===== src/rtl/inv_mix_column_iter.sv =====
// Iterative AES InvMixColumns: one column-wide inverse-mix unit processes the four columns
// of a latched state over four cycles, then holds the result until the consumer accepts it.
module inv_mix_column_iter (
    input  logic         clk,
    input  logic         rst_n,
    input  logic         in_valid,
    output logic         in_ready,
    input  logic [127:0] in_data,
    output logic         out_valid,
    input  logic         out_ready,
    output logic [127:0] out_data,
    output logic         busy
);

    localparam logic [1:0] StIdle = 2'd0;
    localparam logic [1:0] StBusy = 2'd1;
    localparam logic [1:0] StDone = 2'd2;

    logic [1:0]   fsm_q, fsm_d;
    logic [1:0]   col_q, col_d;
    logic [127:0] state_q, state_d;
    logic [127:0] out_q, out_d;
    logic [31:0]  col_in;
    logic [31:0]  col_out;

    function automatic logic [7:0] xtime(input logic [7:0] b);
        return {b[6:0], 1'b0} ^ (b[7] ? 8'h1b : 8'h00);
    endfunction

    // Multiples 9, b, d, e built from the x2/x4/x8 doubling chain.
    function automatic logic [31:0] inv_mix_col(input logic [31:0] c);
        logic [7:0] s  [4];
        logic [7:0] m9 [4];
        logic [7:0] mb [4];
        logic [7:0] md [4];
        logic [7:0] me [4];
        logic [7:0] x2, x4, x8;
        for (int i = 0; i < 4; i++) begin
            s[i]  = c[31-8*i -: 8];
            x2    = xtime(s[i]);
            x4    = xtime(x2);
            x8    = xtime(x4);
            m9[i] = x8 ^ s[i];
            mb[i] = x8 ^ x2 ^ s[i];
            md[i] = x8 ^ x4 ^ s[i];
            me[i] = x8 ^ x4 ^ x2;
        end
        return {me[0] ^ mb[1] ^ md[2] ^ m9[3],
                m9[0] ^ me[1] ^ mb[2] ^ md[3],
                md[0] ^ m9[1] ^ me[2] ^ mb[3],
                mb[0] ^ md[1] ^ m9[2] ^ me[3]};
    endfunction

    always_comb begin
        col_in = 32'h0;
        case (col_q)
            2'd0:    col_in = state_q[127:96];
            2'd1:    col_in = state_q[95:64];
            2'd2:    col_in = state_q[63:32];
            default: col_in = state_q[31:0];
        endcase
    end

    assign col_out = inv_mix_col(col_in);

    always_comb begin
        fsm_d   = fsm_q;
        col_d   = col_q;
        state_d = state_q;
        out_d   = out_q;
        case (fsm_q)
            StIdle: begin
                if (in_valid) begin
                    state_d = in_data;
                    col_d   = 2'd0;
                    fsm_d   = StBusy;
                end
            end
            StBusy: begin
                case (col_q)
                    2'd0:    out_d[127:96] = col_out;
                    2'd1:    out_d[95:64]  = col_out;
                    2'd2:    out_d[63:32]  = col_out;
                    default: out_d[31:0]   = col_out;
                endcase
                col_d = col_q + 2'd1;
                if (col_q == 2'd3) begin
                    fsm_d = StDone;
                end
            end
            StDone: begin
                if (out_ready) begin
                    fsm_d = StIdle;
                end
            end
            default: fsm_d = StIdle;
        endcase
    end

    always_ff @(posedge clk or negedge rst_n) begin
        if (!rst_n) begin
            fsm_q   <= StIdle;
            col_q   <= 2'd0;
            state_q <= 128'h0;
            out_q   <= 128'h0;
        end else begin
            fsm_q   <= fsm_d;
            col_q   <= col_d;
            state_q <= state_d;
            out_q   <= out_d;
        end
    end

    assign in_ready  = (fsm_q == StIdle);
    assign out_valid = (fsm_q == StDone);
    assign busy      = (fsm_q != StIdle);
    assign out_data  = out_q;

endmodule


===== config.mk =====
export PLATFORM = asap7
export DESIGN_NAME = inv_mix_column_iter
export DESIGN_NICKNAME = d
export VERILOG_FILES = /design/src/rtl/inv_mix_column_iter.sv
export SDC_FILE = /design/constraint.sdc
export NUM_CORES = 1
export LEC_CHECK = 0
export ABC_CLOCK_PERIOD_IN_PS = 620
export CAP_MARGIN = 30
export CORE_MARGIN = 1
export CORE_UTILIZATION = 48
export CORNER = WC
export DETAILED_ROUTE_END_ITERATION = 8
export DONT_BUFFER_PORTS = 1
export PLACE_DENSITY = 0.74
export RECOVER_POWER = 25
export SETUP_SLACK_MARGIN = 40.0
export SLEW_MARGIN = 0
export SYNTH_ARGS = -nofsm -noshare
export SYNTH_HDL_FRONTEND = slang
export SYNTH_SLANG_ARGS = --single-unit

===== constraint.sdc =====
# times in ps, capacitances in fF
create_clock -name clk -period 620 [get_ports clk]
set_input_delay 124 -clock clk [delete_from_list [all_inputs] [get_ports clk]]
set_output_delay 124 -clock clk [all_outputs]
set_load 2 [all_outputs]

## Word-level counts from Yosys, hierarchy flattened

Index checks and enable logic that the tools add are counted.

| cells by class | value |
|---|---|
| reductions and logical operators | 12 |
| multipliers | 0 |
| equality and inequality tests | 8 |
| mux-type cells | 19 |
| add/sub/neg operators | 1 |
| bitwise gates (word level) | 49 |
| shifts and indexed selects | 0 |
| div/mod/pow operators | 0 |
| $lt $le $gt $ge | 0 |

Operators with widths:

| kind | count |
|---|---|
| $xor A8 B8 Y8 | 36 |
| $pmux W32 S3 | 1 |
| $xor A8 B5 Y8 | 12 |
| $mux W5 | 12 |
| $reduce_and A2 Y1 | 6 |
| $mux W2 | 4 |
| $eq A2 B2 Y1 const B | 3 |
| $pmux W2 S3 | 1 |
| $eq A2 B1 Y1 const B | 2 |
| $logic_not A2 Y1 | 2 |
| $ne A2 B2 Y1 const B | 2 |
| $pmux W2 S2 | 1 |
| $reduce_bool A2 Y1 | 2 |
| $reduce_and A3 Y1 | 1 |
| $reduce_or A3 Y1 | 1 |
| $add A2 B1 Y2 const B | 1 |
| $ne A2 B1 Y1 const B | 1 |
| $not A1 Y1 | 1 |

| word-level totals | value |
|---|---|
| bits of input ports | 132 |
| output and inout port bits | 131 |
| bits in latches | 0 |
| memories | 0 |
| memory bits (writable) | 0 |
| bits in read-only memories | 0 |
| register bits after elaboration | 260 |

## Longest topological paths before layout

Gate-level depths: netlist of run 1.

| depth | value |
|---|---|
| depth after elaboration | 13 |
| depth in mapped cells | 12 |
| mapped depth without buffers | 9 |

## Worst setup path before layout of run 1

OpenSTA, ideal clock, no wires.

| timing | value |
|---|---|
| kind | register -> register |
| from | register col_q[0] |
| to | register out_q[20], in the netlist out_data[20] |
| buffers on the path | 3 |
| setup slack | 8.3 ps |
| cell stages (with the launch flop) | 12 |
| setup time | 37.7 ps |
| arrival time | 574.0 ps |
| required time | 582.3 ps |
| cell sequence | DFFASRHQNx1 BUFx6f BUFx6f BUFx3 OA211x2 NOR2x2 XNOR2x2 XOR2x2 XNOR2x2 XNOR2x2 XNOR2x2 AOI21x1 |

| between the ends | value |
|---|---|
| word-level cells in the longest chain between the ends | 11 |
| elaborated cells on any way between the ends | 40 |
| those cells by class | eq/ne: 2; mux: 12; bitwise: 23; reduce/logical: 3 |

Ends and longest elaborated chain:

| what | line | RTL |
|---|---|---|
| start, declared | 20 | `logic [1:0] col_q, col_d;` |
| start signal, assigned | 108 | `col_q <= col_d;` |
| $eq A2 B2 Y1, or another cell as far along | 56, 80 |  |
| $pmux W32 S3 | 56 | `case (col_q)` |
| $xor A8 B5 Y8 | 27 | `return {b[6:0], 1'b0} ^ (b[7] ? 8'h1b : 8'h00);` |
| $mux W5 or $xor A8 B5 Y8 (tied branches) | 27 |  |
| $xor A8 B5 Y8 or $mux W5 (tied branches) | 27 |  |
| $xor A8 B5 Y8 | 27 |  |
| $xor A8 B8 Y8 (2 in a row) | 46 | `me[i] = x8 ^ x4 ^ x2;` |
| $xor A8 B8 Y8 (3 in a row) | 49 | `m9[0] ^ me[1] ^ mb[2] ^ md[3],` |
| end signal, assigned | 110 | `out_q <= out_d;` |
| end, declared | 22 | `logic [127:0] out_q, out_d;` |

Several ways; a longest one is shown, not always the timed one.
A chain may end at the register's enable or synchronous reset.

## Final worst setup path of run 1

| timing | value |
|---|---|
| from | register col_q[0] |
| to | register out_q[60], in the netlist out_data[60] |

| between the ends | value |
|---|---|
| word-level cells in the longest chain between the ends | 11 |
| elaborated cells on any way between the ends | 38 |
| those cells by class | eq/ne: 2; mux: 12; bitwise: 22; reduce/logical: 2 |

Ends and longest elaborated chain:

| what | line | RTL |
|---|---|---|
| $eq A2 B2 Y1, or another cell as far along | 56, 80 |  |
| $pmux W32 S3 | 56 |  |
| $xor A8 B5 Y8 | 27 |  |
| $mux W5 or $xor A8 B5 Y8 (tied branches) | 27 |  |
| $xor A8 B5 Y8 or $mux W5 (tied branches) | 27 |  |
| $xor A8 B5 Y8 | 27 |  |
| $xor A8 B8 Y8, on equally long branches (2 in a row) | 46, 44 |  |
| $xor A8 B8 Y8 (3 in a row) | 48 | `return {me[0] ^ mb[1] ^ md[2] ^ m9[3],` |

Several ways; a longest one is shown, not always the timed one.

==> impl_metrics.py, run 1 <==
metrics = {
    "worst_hold_path": {
        "hold_class": "input port to flop",
    },
    "routing": {
        "ant_nets": 0,
        "vias": 13951,
        "drc": 0,
        "drt_iter0_drc": 393,
        "routed_wl_um": 5040,
        "post_drt_via_cell_ratio": 6.79,
        "first_pass_iters": 5,
        "wl_per_cell_um": 2.45,
    },
    "place": {
        "place_area_um2": 236,
        "portBuffers": 0,
        "dp_slack_ps": -32.1,
        "globalplace.congestion": 0.603,
        "hpwl_um": 3760,
    },
    "synth": {
        "yosysTopAreaCellShare_pct": 45.0,
        "ys_seq_area_share_pct": 45.0,
        "ys_types": 26,
        "synth.area.top_cells": "DFFASRHQNx1 45%, XNOR2x2 12%, NOR2x1 6.4%",
        "syn_area_per_cell_um2": 0.150,
        "synthCells": 1460,
        "synth_top_cell_by_area": "DFFASRHQNx1",
        "synth_seq_cells": 260,
        "synth_warnings": 1,
        "netlist_area_um2": 219,
    },
    "floorplanning": {
        "start_util_pct": 48.8,
        "rows": 78,
        "ioPinCount": 263,
        "die-width_um": 23.4,
        "die_h_um": 23.4,
        "coreArea_um2": 448,
        "die_area_um2": 545,
    },
    "sta": {
        "fin_ws_ps": -42.6,
        "rsz0062_at_grt": "true",
        "fin_skew_ps": 13.6,
        "finalSetupViolCount": 128,
        "fin_crit_ps": 663,
        "finalMaxSlewViolations": 229,
        "finalSetupTns_ps": -3408,
        "hold_viol": 0,
        "relSlewSlack_pct": -104,
        "period_share_pct": 107,
        "fmax_mhz": 1510,
        "tightest_slew_ps": 651,
    },
    "final_layout": {
        "drive_gt1_share_pct": 34.6,
        "fin_area_um2": 254,
        "seq_area_um2": 98.6,
        "multi_input_area_um2": 106,
        "area_growth_pct": 16.1,
        "antenna_cells": 0,
        "fin_util_pct": 56.7,
        "num-fill-cells": 2214,
        "mostFrequentLayoutCells": "260 x DFFASRHQNx1, 260 x TIEHIx1, 199 x BUFx2, 196 x INVx1, 159 x XNOR2x2",
        "nets": 2023,
    },
    "critical_path": {
        "required_ps": 701,
        "path_class": "flop to flop",
        "worst_setup_path_end_kind": "flop",
        "cpPeakStageDelay_ps": 95,
        "start_kind": "flop",
        "worstPathArrival_ps": 744,
        "critical-path-top-delay-family": "XOR/XNOR gates",
        "worst-path-buf-inv": 2,
        "slowest_stage": "DFFASRHQNx1",
        "crit_fanout": 9,
        "crit_chain": "BUFx6f, BUFx12f, NAND2x1, OA211x2, NOR2x2, XNOR2x1, XNOR2x2, XOR2x2, XNOR2x1, XNOR2x2, AOI21x1",
    },
    "status": {
        "violations": "max-slew violations, negative setup slack",
        "status": "complete, but fails checks",
    },
    "global_route": {
        "grt-ovfl-total": 0,
        "track_usage_pct": 10.9,
        "grt_pass1_wl_um": 7320,
        "grt_max_degree": 225,
        "grt_pass1_vias": 12439,
    },
    "clocking": {
        "clk_latency_ps": 126,
        "cts_max_level": 1,
        "cts_tree": "done",
        "clkTransAtPathRegs_ps": 22,
        "clockBufferDepth": 3,
        "cts_buffers": 17,
        "cts_root_buf": "BUFx8",
        "cts_num_sinks": 260,
    },
    "flow_run": {
        "cap_violations": 0,
    },
}
-- path summary, 6_finish.rpt --
path                            cells after the start                     start  slack (ps)                       end
worst max-delay path                               11      col_q[0]$_DFFE_PN0P_         -43  out_data[60]$_DFFE_PN0P_
worst min-delay path                                1               in_data[15]           5   state_q[15]$_DFFE_PN0P_
worst max register to register                     11      col_q[0]$_DFFE_PN0P_         -43  out_data[60]$_DFFE_PN0P_
worst min register to register                      2  out_data[36]$_DFFE_PN0P_         102  out_data[36]$_DFFE_PN0P_
max in group asynchronous                           3                     rst_n          76   state_q[75]$_DFFE_PN0P_
min in group asynchronous                           1                     rst_n          62   state_q[70]$_DFFE_PN0P_
-- synthesized netlist by cell type, drive strengths merged --
cell type,instances
OA211,63
XOR2,38
OR4,1
BUF,76
OR2,3
TIEHI,1
OA21,50
NAND2,112
AND3,1
AND4,1
INV,197
XNOR2,197
AND2,62
AOI21,80
OAI21,2
OAI22,1
NOR2,182
AO21,130
OR3,3
DFFASRHQN,260
-- registers in the layout, summed over array words and instances, names as in the netlist --
name,flops
state_q,128
out_data,128
col_q,2
fsm_q,2
-- kinds of logic after synthesis --
| kind of cell | share of synthesized area [%] |
|---|---|
| AND/OR/NAND/NOR | 15.2 |
| AO/OA/AOI/OAI | 15.3 |
| buffers and inverters | 6.91 |
| flip-flops | 45.0 |
| XOR/XNOR | 17.5 |
| other | 0.0200 |
-- layout make-up --
cell class | count | share of cell area [%]
repair buffers | 229 | 7.38
multi-input cells | 926 | 41.5
tie cells | 260 | 4.48
flip-flops and latches | 260 | 38.8
inverters | 197 | 3.40
clock inverters | 6 | 0.316
well taps | 156 | 1.79
clock buffers | 22 | 2.30
-- metal layers --
metal | global-route usage, % | routed length [um] | vias to the layer above
M6 | 0 | 0 | 0
M2 | 24.0 | 1760 | 7807
M7 | 0 | 0 | -
M1 | - | - | 5060
M4 | 4.56 | 598 | 136
M3 | 22.5 | 2510 | 948
M5 | 2.19 | 172 | 0
-- stage by stage --
stage / hold slack, ps / instances
2_1_floorplan: 95.8 / 1719
3_3_place_gp: 102 / 1889
3_5_place_dp: 102 / 1889
4_1_cts: 0.00205 / 1957
5_1_grt: 0.165 / 2056
6_report: 5.47 / 2056
-- what timing repair did --
item,4_1_cts,5_1_grt
pin swaps,1,24
cloned,0,0
hold buffers,39,89
setup buffers,1,8
endpoints found under the setup margin,128,128
endpoints found under the hold margin,261,94
Power of run 1 is not shown: default switching activity piles up to over one toggle a cycle in this logic, so the estimate is an artifact.
==> run 2, diff against run 1 <==
ABC_AREA = 1   (was default)
==> impl_metrics.py, run 2 <==
metrics = {
    "synth": {
        "syn_area_per_cell_um2": 0.146,
        "ys_seq_area_share_pct": 41.7,
        "yosysTopAreaCellShare_pct": 41.7,
        "synthAdderAreaFrac_pct": 0,
        "synth_xor_area_share_pct": 16.8,
        "synth_seq_cells": 260,
        "synthSimpleGateAreaFrac_pct": 19.3,
        "netlist_area_um2": 237,
        "synth_top_cell_by_area": "DFFASRHQNx1",
        "synth_most_common_cell": "NOR2x1",
        "synth_comb_area_leader": "simple AND/OR/NAND/NOR gates",
        "synth_warnings": 1,
        "synth.area.top_cells": "DFFASRHQNx1 42%, XOR2x2 14%, NOR2x1 10%",
        "synth_flop_cell": "DFFASRHQNx1",
        "synth_compound_area_share_pct": 15.6,
        "synth_commonest_cells": "271 x NOR2x1, 260 x DFFASRHQNx1, 206 x XOR2x2",
        "async_reset_ff_share_pct": 100,
        "ys_types": 34,
        "synthCells": 1622,
    },
    "critical_path": {
        "reg2reg_slack_ps": -63,
        "path_class": "flop to flop",
        "crit_chain": "BUFx6f, BUFx6f, INVx6, NOR2x2, BUFx6f, NAND2x2, NAND2x1, NOR2x1, NAND2x1, AOI21x1, NOR2x2, XOR2x2, XNOR2x2, XOR2x2, NAND2x1, OA21x2",
        "start_kind": "flop",
        "critical-path-top-delay-family": "simple AND/OR/NAND/NOR gates",
        "crit_fanout": 5,
        "worst_setup_path_end_kind": "flop",
        "cpPeakStageDelay_ps": 106,
        "required_ps": 703,
        "worstPathArrival_ps": 766,
        "slowest_stage": "DFFASRHQNx1",
        "worst-path-buf-inv": 4,
    },
    "worst_hold_path": {
        "hold_class": "input port to flop",
    },
    "floorplanning": {
        "die-width_um": 24.2,
        "start_util_pct": 48.9,
        "rows": 81,
        "die_h_um": 24.2,
        "coreArea_um2": 484,
        "ioPinCount": 263,
        "die_area_um2": 586,
    },
    "sta": {
        "fin_crit_ps": 683,
        "finalSetupViolCount": 128,
        "hold_viol": 0,
        "fin_skew_ps": 13.6,
        "rsz0062_at_grt": "true",
        "fmax_mhz": 1470,
        "relSlewSlack_pct": -59.2,
        "tightest_slew_ps": 509,
        "period_share_pct": 110,
        "finalMaxSlewViolations": 137,
        "fin_ws_ps": -62.5,
    },
    "routing": {
        "routed_wl_um": 5370,
        "post_drt_via_cell_ratio": 6.79,
        "first_pass_iters": 4,
        "vias": 15274,
        "wl_per_cell_um": 2.39,
        "wl_m3_um": 2610,
        "wl_m4_um": 625,
        "m2Wirelength_um": 1940,
        "drt_iter0_drc": 282,
        "ant_nets": 0,
        "drc": 0,
    },
    "clocking": {
        "cts_max_level": 1,
        "clockBufferDepth": 3,
        "cts_buffers": 17,
        "clkTransAtPathRegs_ps": 24,
        "cts_root_buf": "BUFx8",
        "cts_tree": "done",
        "clk_latency_ps": 124,
        "cts_num_sinks": 260,
    },
    "place": {
        "place_area_um2": 259,
        "portBuffers": 0,
        "globalplace.congestion": 0.578,
        "hpwl_um": 4100,
    },
    "global_route": {
        "grt_pass1_vias": 13757,
        "grt_max_degree": 198,
        "track_usage_pct": 10.9,
        "grt-ovfl-total": 0,
        "grt_pass1_wl_um": 7990,
    },
    "final_layout": {
        "antenna_cells": 0,
        "nets": 2213,
        "drive_gt1_share_pct": 32.4,
        "mostFrequentLayoutCells": "260 x DFFASRHQNx1, 260 x TIEHIx1, 252 x NOR2x1, 206 x XOR2x2, 193 x INVx1",
        "area_growth_pct": 17.6,
        "fin_area_um2": 278,
    },
    "status": {
        "status": "complete, but fails checks",
        "violations": "max-slew violations, negative setup slack",
    },
    "flow_run": {
        "cap_violations": 0,
    },
}
## run 2: worst register-to-register path, delay by kind of cell (launching register included)
kind | cells | stage delay [ps]
XOR/XNOR | 3 | 165
AO/OA/AOI/OAI | 2 | 73
buffers and inverters | 4 | 126
AND/OR/NAND/NOR | 7 | 176
flip-flops | 1 | 106
## run 2: final timing paths
path,start,cells after the start,end
min in group asynchronous,rst_n,1,state_q[127]$_DFFE_PN0P_
max in group asynchronous,rst_n,2,state_q[84]$_DFFE_PN0P_
worst max-delay path,col_q[0]$_DFFE_PN0P_,16,out_data[105]$_DFFE_PN0P_
worst max register to register,col_q[0]$_DFFE_PN0P_,16,out_data[105]$_DFFE_PN0P_
worst min register to register,out_data[42]$_DFFE_PN0P_,1,out_data[42]$_DFFE_PN0P_
worst min-delay path,in_data[82],1,state_q[82]$_DFFE_PN0P_
## run 2: cell type report
type                            instances  area [um2]
Fill cell                            2393         206
Inverter                              204        9.16
Clock inverter                          4       0.627
Tie cell                              260        11.4
Multi-Input combinational cell       1084         125
Timing Repair Buffer                  254        23.4
Tap cell                              162        4.72
Clock buffer                           21        5.54
Sequential cell                       260        98.6
## run 2: cell families (layout without fill, tap and decap cells)
group,after synthesis,after routing
AND/OR/NAND/NOR,482,484
other,1,260
XOR/XNOR,246,246
buffers and inverters,279,483
AO/OA/AOI/OAI,354,354
flip-flops,260,260
## run 2: stage by stage
step | instances | hold WS [ps] | TNS, ps | setup WS, ps | util (%)
floorplan | 1881 | 79.2 | -1290 | -29.0 | -
global placement | 2116 | 83.1 | -4242 | -52.2 | 53.6
detailed placement | 2116 | 84.3 | -4979 | -53.6 | 53.6
CTS | 2177 | 0.252 | -4840 | -53.6 | 56.1
global route | 2249 | 0.0197 | -8020 | -81.7 | 57.4
finish | 2249 | 4.97 | -5782 | -62.5 | 57.4
## run 2: timing repair
item	CTS	global route
endpoints found under the setup margin	128	128
hold buffers	8	49
cloned	3	1
setup buffers	25	20
pin swaps	42	59
endpoints found under the hold margin	203	49
## run 2: routing by layer
| layer | global-route usage [%] | share of wire (%) | up-vias |
|---|---|---|---|
| M1 | - | - | 5646 |
| M2 | 24.7 | 36 | 8493 |
| M3 | 22.2 | 49 | 972 |
| M4 | 4.35 | 12 | 161 |
| M5 | 2.27 | 3.5 | 2 |
| M6 | 0 | 0 | 0 |
| M7 | 0 | 0 | - |
Power of run 2 is left out for the same reason.
